File: src/rtl/bcd_seq_adder.sv
// Multi-digit packed-BCD adder/subtractor: one digit per clock, LSD first, with a single
// shared 4-bit add/+6 correction stage and valid/ready handshakes on both sides.
module bcd_seq_adder #(
   parameter int N_DIGITS = 4
) (
   input  logic                  clk,
   input  logic                  rst,
   input  logic                  in_valid,
   output logic                  in_ready,
   input  logic [4*N_DIGITS-1:0] a,
   input  logic [4*N_DIGITS-1:0] b,
   input  logic                  sub,
   output logic                  out_valid,
   input  logic                  out_ready,
   output logic [4*N_DIGITS-1:0] sum,
   output logic                  cout,
   output logic                  err
);

   localparam int W     = 4 * N_DIGITS;
   localparam int IDX_W = (N_DIGITS > 1) ? $clog2(N_DIGITS) : 1;
   localparam logic [IDX_W-1:0] LAST_IDX = IDX_W'(N_DIGITS - 1);

   typedef enum logic [1:0] {
      S_IDLE = 2'd0,
      S_RUN  = 2'd1,
      S_DONE = 2'd2
   } state_t;

   function automatic logic has_bad_digit(input logic [W-1:0] v);
      logic bad;
      bad = 1'b0;
      for (int i = 0; i < N_DIGITS; i++) begin
         bad = bad | (v[4*i +: 4] > 4'd9);
      end
      return bad;
   endfunction

   function automatic logic [W-1:0] nines_comp(input logic [W-1:0] v);
      logic [W-1:0] r;
      r = '0;
      for (int i = 0; i < N_DIGITS; i++) begin
         r[4*i +: 4] = 4'd9 - v[4*i +: 4];
      end
      return r;
   endfunction

   // Returns {carry, digit}; out-of-range digits go through the same rule unchanged.
   function automatic logic [4:0] bcd_digit_add(input logic [3:0] x, input logic [3:0] y,
                                                input logic c);
      logic [4:0] t;
      logic [4:0] tc;
      t  = {1'b0, x} + {1'b0, y} + {4'b0000, c};
      tc = t + 5'd6;
      if (t > 5'd9) begin
         return {1'b1, tc[3:0]};
      end else begin
         return {1'b0, t[3:0]};
      end
   endfunction

   state_t           state_q, state_d;
   logic [W-1:0]     a_q, a_d, b_q, b_d, sum_q, sum_d;
   logic             sub_q, sub_d, carry_q, carry_d, err_q, err_d, cout_q, cout_d;
   logic             in_ready_q, in_ready_d, out_valid_q, out_valid_d;
   logic [IDX_W-1:0] idx_q, idx_d;
   logic [4:0]       digit_s;

   assign digit_s = bcd_digit_add(a_q[{idx_q, 2'b00} +: 4], b_q[{idx_q, 2'b00} +: 4], carry_q);

   always_comb begin
      state_d  = state_q;
      a_d      = a_q;
      b_d      = b_q;
      sub_d    = sub_q;
      carry_d  = carry_q;
      err_d    = err_q;
      idx_d    = idx_q;
      sum_d    = sum_q;
      cout_d   = cout_q;
      case (state_q)
         S_IDLE: begin
            if (in_valid) begin
               a_d     = a;
               b_d     = sub ? nines_comp(b) : b;
               sub_d   = sub;
               carry_d = sub;
               err_d   = has_bad_digit(a) | has_bad_digit(b);
               idx_d   = '0;
               state_d = S_RUN;
            end else begin
               state_d = S_IDLE;
            end
         end
         S_RUN: begin
            sum_d[{idx_q, 2'b00} +: 4] = digit_s[3:0];
            carry_d = digit_s[4];
            idx_d   = idx_q + IDX_W'(1);
            // A subtract that produces no final carry means A<B, reported as a borrow.
            if (idx_q == LAST_IDX) begin
               cout_d  = sub_q ? ~digit_s[4] : digit_s[4];
               state_d = S_DONE;
            end else begin
               state_d = S_RUN;
            end
         end
         S_DONE: begin
            if (out_ready) begin
               state_d = S_IDLE;
            end else begin
               state_d = S_DONE;
            end
         end
         default: begin
            state_d = S_IDLE;
         end
      endcase
      in_ready_d  = (state_d == S_IDLE);
      out_valid_d = (state_d == S_DONE);
   end

   always_ff @(posedge clk) begin
      if (rst) begin
         state_q     <= S_IDLE;
         a_q         <= '0;
         b_q         <= '0;
         sub_q       <= 1'b0;
         carry_q     <= 1'b0;
         err_q       <= 1'b0;
         idx_q       <= '0;
         sum_q       <= '0;
         cout_q      <= 1'b0;
         in_ready_q  <= 1'b1;
         out_valid_q <= 1'b0;
      end else begin
         state_q     <= state_d;
         a_q         <= a_d;
         b_q         <= b_d;
         sub_q       <= sub_d;
         carry_q     <= carry_d;
         err_q       <= err_d;
         idx_q       <= idx_d;
         sum_q       <= sum_d;
         cout_q      <= cout_d;
         in_ready_q  <= in_ready_d;
         out_valid_q <= out_valid_d;
      end
   end

   assign in_ready  = in_ready_q;
   assign out_valid = out_valid_q;
   assign sum       = sum_q;
   assign cout      = cout_q;
   assign err       = err_q;

endmodule
File: config.mk
export PLATFORM = ihp-sg13g2
export DESIGN_NAME = bcd_seq_adder
export DESIGN_NICKNAME = d
export VERILOG_FILES = /design/src/rtl/bcd_seq_adder.sv
export SDC_FILE = /design/constraint.sdc
export NUM_CORES = 1
export LEC_CHECK = 0
export ABC_AREA = 1
export BUFFER_PORTS_ARGS = -buffer_cell sg13g2_buf_2
export CAP_MARGIN = 10
export CORE_UTILIZATION = 40
export CTS_BUF_LIST = sg13g2_buf_16
export DETAILED_ROUTE_END_ITERATION = 8
export PLACE_DENSITY = 0.71
export SYNTH_ARGS = -nofsm -noshare
export SYNTH_HDL_FRONTEND = slang
export SYNTH_SLANG_ARGS = --single-unit
File: constraint.sdc
create_clock -name clk -period 2.7 [get_ports clk]
set_input_delay 0 -clock clk [delete_from_list [all_inputs] [get_ports clk]]
set_output_delay 0 -clock clk [all_outputs]
set_load 0.02 [all_outputs]
==> run_results.csv, run 1 <==
group,metric,value,unit
finish,drive_above_1_share,18.3,%
run,cap_violations,0,
setup_path,worst-path-buf-inv,2,
sta,rsz0062_at_grt,"false",
power,p_sw,505,µW
placed_design,place.port_buffers,56,
logic_synthesis,yosysSeqAreaShare,50.7,%
die,start_util,41.5,%
cts,clkSlewWorstSetupHoldPaths,20,ps
cts,clk_latency,210,ps
cts,cts.root.buffer_cell,"buf_16",
setup_path,worstPathCellList,"buf_1 > nor2_2 > buf_1 > nand2_1 > o21ai_1 > a221oi_1 > xor2_1 > nand3_1 > nand2_2 > nand2_2 > nand2_2 > xor2_1 > a21oi_1",
setup_path,slowest_delay,240,ps
global_route,grt_max_degree,17,
routing,metal3WireLength,4650,µm
routing,drtIter0Drc,121,
setup_path,cp.required,2780,ps
die,core,13300,µm²
die,die_area,23200,µm²
finish,fillers,715,
finish,final_common_cell,"o21ai_1",
power,p_int,2.23,mW
routing,wire_per_inst,21.2,µm
sta,timing.fmax,518,MHz
cts,cts_buffer_depth,2,
finish,multi_input_area,2260,µm²
cts,postCtsHoldBufs,21,
die,rows,30,
routing,antenna_left,0,
global_route,grt_pass1_wl,17800,µm
setup_path,cp.arrival,2010,ps
power,clock_power_share,45.4,%
power,p_total,2.73,mW
setup_path,cp_slowest_cell,"xor2_1",
setup_path,path_class,"flop to flop",
placed_design,gp_congestion,0.492,
logic_synthesis,synth_seq_cells,57,
status,status,"finished with violations",
sta,min_period_over_period,71.5,%
finish,fin_nets,551,
sta,fin_skew,13.1,ps
die,die_height,152,µm
global_route,gr-usage-all-layers,6.84,%
setup_path,start_kind,"flop",
setup_path,rrSetupSlack,770,ps
setup_path,crit_fanout,8,
finish,layout_common_cells,"o21ai_1 (60), dfrbpq_1 (57), tiehi (57)",
logic_synthesis,synth.yosys.warnings,1,
routing,vias,2673,
logic_synthesis,netlist_area,5510,µm²
sta,hold_viol,0,
global_route,overflow,0,
global_route,grt_pass1_vias,2748,
routing,via_per_inst,5.15,
logic_synthesis,synth_area_per_cell,15.4,µm²
sta,tns,0,ps
power,power_per_cell_area,364,nW/µm²
cts,cts_made_buffers,17,
logic_synthesis,syn_inst,357,
routing,drt-total-wl,11000,µm
power,p_leak,416,nW
sta,relSlewSlack,90.4,%
routing,drc,0,
sta,drv_fanout,1,
finish,area_growth,36.2,%
setup_path,endpoint_kind,"flop",
die,die_w,152,µm
routing,routed-wl-metal4,111,µm
placed_design,dp_hpwl,8360,µm
cts,cts_tree,"done",
sta,tightest_slew,242,ps
routing,firstDrtPassIters,4,
power,combPwrFrac,9.4,%
finish,seq_area,2790,µm²
power,vdd_drop_max,7330,µV
power,pwr-share-seq,45.2,%
logic_synthesis,ys_types,26,
min_path,min_path_type,"input port to flop",
finish,antennaDiodeCount,0,
routing,drt-metal2-wl,6210,µm
die,num_io_pins,57,
global_route,antenna_found_initial,0,
setup_path,cp_top_family,"simple AND/OR/NAND/NOR gates",
sta,maxSlewViolCount,0,
cts,post-cts-setup-buffers,0,
cts,cts_num_sinks,57,
die,tap_cells,0,
sta,setup_violations,0,
cts,cts_resized,0,
cts,htreeDepth,4,
finish,final_core_util,56.5,%
power,swShare,18.5,%
sta,fin_crit,1930,ps
setup_path,worst_path_most_repeated_cell,"nand2_2",
status,violations,"fanout limit",
[worst paths after layout]
path	from	end	depth (start not counted)
worst max-delay path	idx_q[0]	sum[9]	13
worst min-delay path	b[3]	b_q[3]	3
worst max register to register	idx_q[0]	sum[9]	13
worst min register to register	b_q[1]	b_q[1]	2
[per-stage QoR]
step	area, µm²	cells	hold WS [ps]	worst slack (ps)
after floorplan	5920	413	61.9	1200
after global placement	6350	474	173	834
after detailed placement	6350	474	177	781
after CTS	7510	519	2.44	767
after global routing	7510	519	23.1	557
final	7510	519	11.8	768
[worst register-to-register path, delay by kind of cell (launching register included)]
family | cells | stage delay (ps)
compound gates | 3 | 340
xor+xnor | 2 | 460
buf+inv | 2 | 340
flops | 1 | 190
simple gates | 6 | 490
[layout make-up]
| class | instances | share of cell area [%] |
|---|---|---|
| clock buffers | 17 | 10.3 |
| clock inverters | 7 | 0.508 |
| inverters | 42 | 3.29 |
| multi-input cells | 243 | 30.0 |
| flip-flops and latches | 57 | 37.2 |
| tie cells | 57 | 5.51 |
| repair buffers | 96 | 13.2 |
[cell families (layout without fill, tap and decap cells)]
| logic type | after synthesis | after routing | share of synthesized area [%] |
|---|---|---|---|
| XOR/XNOR | 17 | 17 | 4.48 |
| buffers and inverters | 56 | 162 | 8.30 |
| flip-flops | 57 | 57 | 50.7 |
| other | 1 | 57 | 0.132 |
| AND/OR/NAND/NOR | 107 | 107 | 16.4 |
| AO/OA/AOI/OAI | 119 | 119 | 20.1 |
[cells in the mapped netlist]
cell type	number	area, µm²
nor2_2	7	76.2
nor2_1	24	174
buf_1	10	72.6
dfrbpq_1	57	2790
buf_16	2	90.7
nor3_1	5	45.4
inv_4	1	10.9
nor2b_1	10	90.7
inv_8	1	18.1
buf_8	2	47.2
and2_1	2	18.1
a21oi_1	52	472
nand3_1	8	72.6
a21oi_2	2	29.0
nand2b_1	1	9.07
inv_1	40	218
o21ai_1	60	544
nand3b_1	1	12.7
tiehi	1	7.26
xor2_1	5	72.6
nand2_1	36	261
xnor2_1	12	174
nand4_1	2	21.8
a22oi_1	3	32.5
nand2_2	11	120
a221oi_1	2	29.0
[metal layers]
metal | vias up | track usage [%] | part of all wire [%]
Metal4 | 3 | 0 | 1.0
Metal1 | 1494 | - | -
Metal3 | 24 | 10.4 | 42
Metal5 | - | 0 | 0.21
Metal2 | 1152 | 17.8 | 56
[power by group through the flow]
stage / sequential (mW) / clock (mW) / combinational [mW]
after global placement: 1.24 / 0 / 0.233
after CTS: 1.23 / 1.26 / 0.256
final: 1.23 / 1.24 / 0.258
after floorplan: 1.24 / 0 / 0.164
after global routing: 1.24 / 1.29 / 0.291
after detailed placement: 1.24 / 0 / 0.235
[sequential cells by signal, indices dropped and copies added (netlist names), 2 cells and up]
signal	count
state_q	2
b_q	16
a_q	16
idx_q	2
sum	16
(Power assumes the default switching activity.)
==> run 2: changes to the inputs <==
ABC_AREA = 0   (was 1)
PLACE_DENSITY = 0.72   (was 0.71)
clock period = 1.7 ns   (was 2.7 ns; I/O delays follow)
==> run 2 against run 1 <==
  * The run ends with fanout limit, setup timing unresolved
  * Global-route usage increased by 0.52 points
  * Via count up 33%
  * Total power is 63% higher
  * Register-to-register slack got worse by 820 ps
  * Utilization grew 2.6 points
  * Non-clock buffer count is 66 higher
  * Sequential power up 57%
  * Die area is 10% higher
  * Worst setup slack got worse by 820 ps
  * Largest power group unchanged
==> run_results.csv, run 2 <==
group,metric,value,unit
status,status,"finished with violations",
status,violations,"fanout limit, setup timing",
cts,cts_buffer_depth,2,
cts,cts.root.buffer_cell,"buf_16",
routing,wire_per_inst,22.5,µm
power,p_leak,451,nW
sta,setup_violations,11,
routing,via_per_inst,5.72,
logic_synthesis,synth_most_common_cell,"nand2_1",
die,die_height,160,µm
placed_design,gp_congestion,0.572,
finish,layout_common_cells,"buf_2 (72), nand2_1 (59), buf_1 (59)",
die,rows,32,
routing,metal3WireLength,5610,µm
sta,maxSlewViolCount,0,
global_route,gr-usage-all-layers,7.36,%
logic_synthesis,synth_top_flop_cell,"dfrbpq_1",
global_route,overflow,0,
logic_synthesis,ys_types,30,
setup_path,cp.arrival,1850,ps
die,core,15100,µm²
logic_synthesis,synth_seq_cells,57,
logic_synthesis,synth.area.top_cells,"dfrbpq_1 (45%), nand2_1 (7.0%), a21oi_1 (5.9%), nor2_1 (5.2%), o21ai_1 (5.1%)",
setup_path,path_class,"flop to flop",
sta,min_period_over_period,103,%
placed_design,dp_hpwl,10200,µm
cts,cts_made_buffers,17,
setup_path,cp.required,1800,ps
placed_design,dp.cells,546,
routing,drt-metal2-wl,7810,µm
die,die_area,25600,µm²
finish,final_core_util,59.1,%
cts,clk_latency,220,ps
global_route,grt_pass1_wl,22000,µm
sta,drv_fanout,1,
finish,fin_nets,653,
routing,drc,0,
routing,vias,3554,
min_path,min_path_type,"input port to flop",
logic_synthesis,synth_area_per_cell,15.4,µm²
placed_design,place.port_buffers,56,
logic_synthesis,ys_top_cells_by_count,"nand2_1 (60), dfrbpq_1 (57), nor2_1 (45)",
cts,cts_num_sinks,57,
finish,fin_cells,621,
sta,timing.fmax,571,MHz
setup_path,start_kind,"flop",
logic_synthesis,synth_top_cell_by_area,"dfrbpq_1",
routing,firstDrtPassIters,5,
die,num_io_pins,57,
finish,antennaDiodeCount,0,
sta,hold_viol,0,
run,cap_violations,0,
logic_synthesis,synth_top_area_share,44.6,%
sta,tightest_slew,342,ps
logic_synthesis,yosysSeqAreaShare,44.6,%
setup_path,crit_fanout,6,
die,die_w,160,µm
logic_synthesis,synth.yosys.warnings,1,
logic_synthesis,syn_inst,407,
finish,final_common_cell,"buf_2",
sta,relSlewSlack,86.4,%
die,tap_cells,0,
power,p_total,4.46,mW
placed_design,placed_area,7360,µm²
global_route,grt_pass1_vias,3533,
power,power_per_cell_area,500,nW/µm²
cts,htreeDepth,4,
routing,drt-total-wl,13900,µm
sta,fin_skew,15.4,ps
routing,routed-wl-metal4,529,µm
logic_synthesis,netlist_area,6260,µm²
finish,drive_above_1_share,18.5,%
sta,setup_slack,-50.5,ps
setup_path,cp_slowest_cell,"mux4_1",
sta,rsz0062_at_grt,"true",
setup_path,endpoint_kind,"flop",
power,vdd_drop_max,14500,µV
cts,clkSlewWorstSetupHoldPaths,20,ps
setup_path,worstPathCellList,"buf_8 > mux4_1 > buf_1 > buf_1 > or2_1 > nand3_1 > buf_4 > buf_8 > a21oi_1 > or3_1 > nor4_2 > nor3_2",
finish,area_growth,42.4,%
cts,cts_tree,"done",
sta,fin_crit,1750,ps
finish,final_area,8920,µm²
setup_path,slowest_delay,240,ps
global_route,grt_max_degree,17,
routing,drtIter0Drc,223,
routing,antenna_left,0,
die,start_util,41.5,%
global_route,antenna_found_initial,0,
[run 2: cell types whose count changed after synthesis, sizes merged, moves of 14 or more]
cell / delta
buf: +14
o21ai: -25
nor2: +14
nor3: +21
inv: -29
[run 2: worst max-delay path: cells and delay by family, from the launching register on]
| family | cells | cell delay [ps] |
|---|---|---|
| and+or+nand+nor | 5 | 700 |
| buffers and inverters | 5 | 470 |
| muxes | 1 | 240 |
| DFF | 1 | 190 |
| AOI/OAI and AO/OA | 1 | 60 |
[run 2: cell families (layout without fill, tap and decap cells)]
family / Yosys count / after routing / share of synthesized area (%)
simple gates: 189 / 189 / 26.3
compound gates: 93 / 93 / 14.6
xor+xnor: 18 / 18 / 4.17
flops: 57 / 57 / 44.6
mux: 8 / 8 / 4.87
buf+inv: 41 / 199 / 5.27
other cells: 1 / 57 / 0.116
[run 2: layout make-up]
class                           instances  area, µm²
Clock inverter                          7       38.1
Fill cell                             792       6180
Timing Repair Buffer                  162       1600
Multi-Input combinational cell        308       3230
Sequential cell                        57       2790
Tie cell                               57        414
Clock buffer                           17        771
Inverter                               13       70.8
[run 2: routing by layer]
metal | track usage (%) | share of wire [%]
Metal5 | 0 | 0.014
Metal4 | 0.159 | 3.8
Metal3 | 10.5 | 40
Metal2 | 20.0 | 56
[run 2: per-stage QoR]
stage	TNS, ps	setup slack [ps]	hold WS (ps)
after global placement	-503	-127	177
after detailed placement	-941	-195	181
after floorplan	0	33.0	106
after global routing	-1710	-151	16.9
final	-421	-50.5	30.0
after CTS	0	1.56	5.71
[run 2: path summary, 6_finish.rpt]
path             to  slack, ps      from  cells past startpoint
max reg2reg  sum[7]        -50  idx_q[0]                     12
min reg2reg  b_q[5]        300    b_q[5]                      2
min          b_q[0]         30      b[0]                      4
max          sum[7]        -50  idx_q[0]                     12
[run 2: timing repair]
action                     CTS  global route
pin swaps                   13            13
hold buffers                20             4
setup endpoints to repair    8            14
hold endpoints to repair    22             4
resized for setup           10            14
setup buffers               12            15
[run 2: power breakdown]
| group | switching (mW) | internal (mW) | total (mW) |
|---|---|---|---|
| Sequential | 0.0277 | 1.91 | 1.93 |
| Combinational | 0.303 | 0.244 | 0.547 |
| Clock | 0.527 | 1.45 | 1.98 |
| Total | 0.858 | 3.60 | 4.46 |
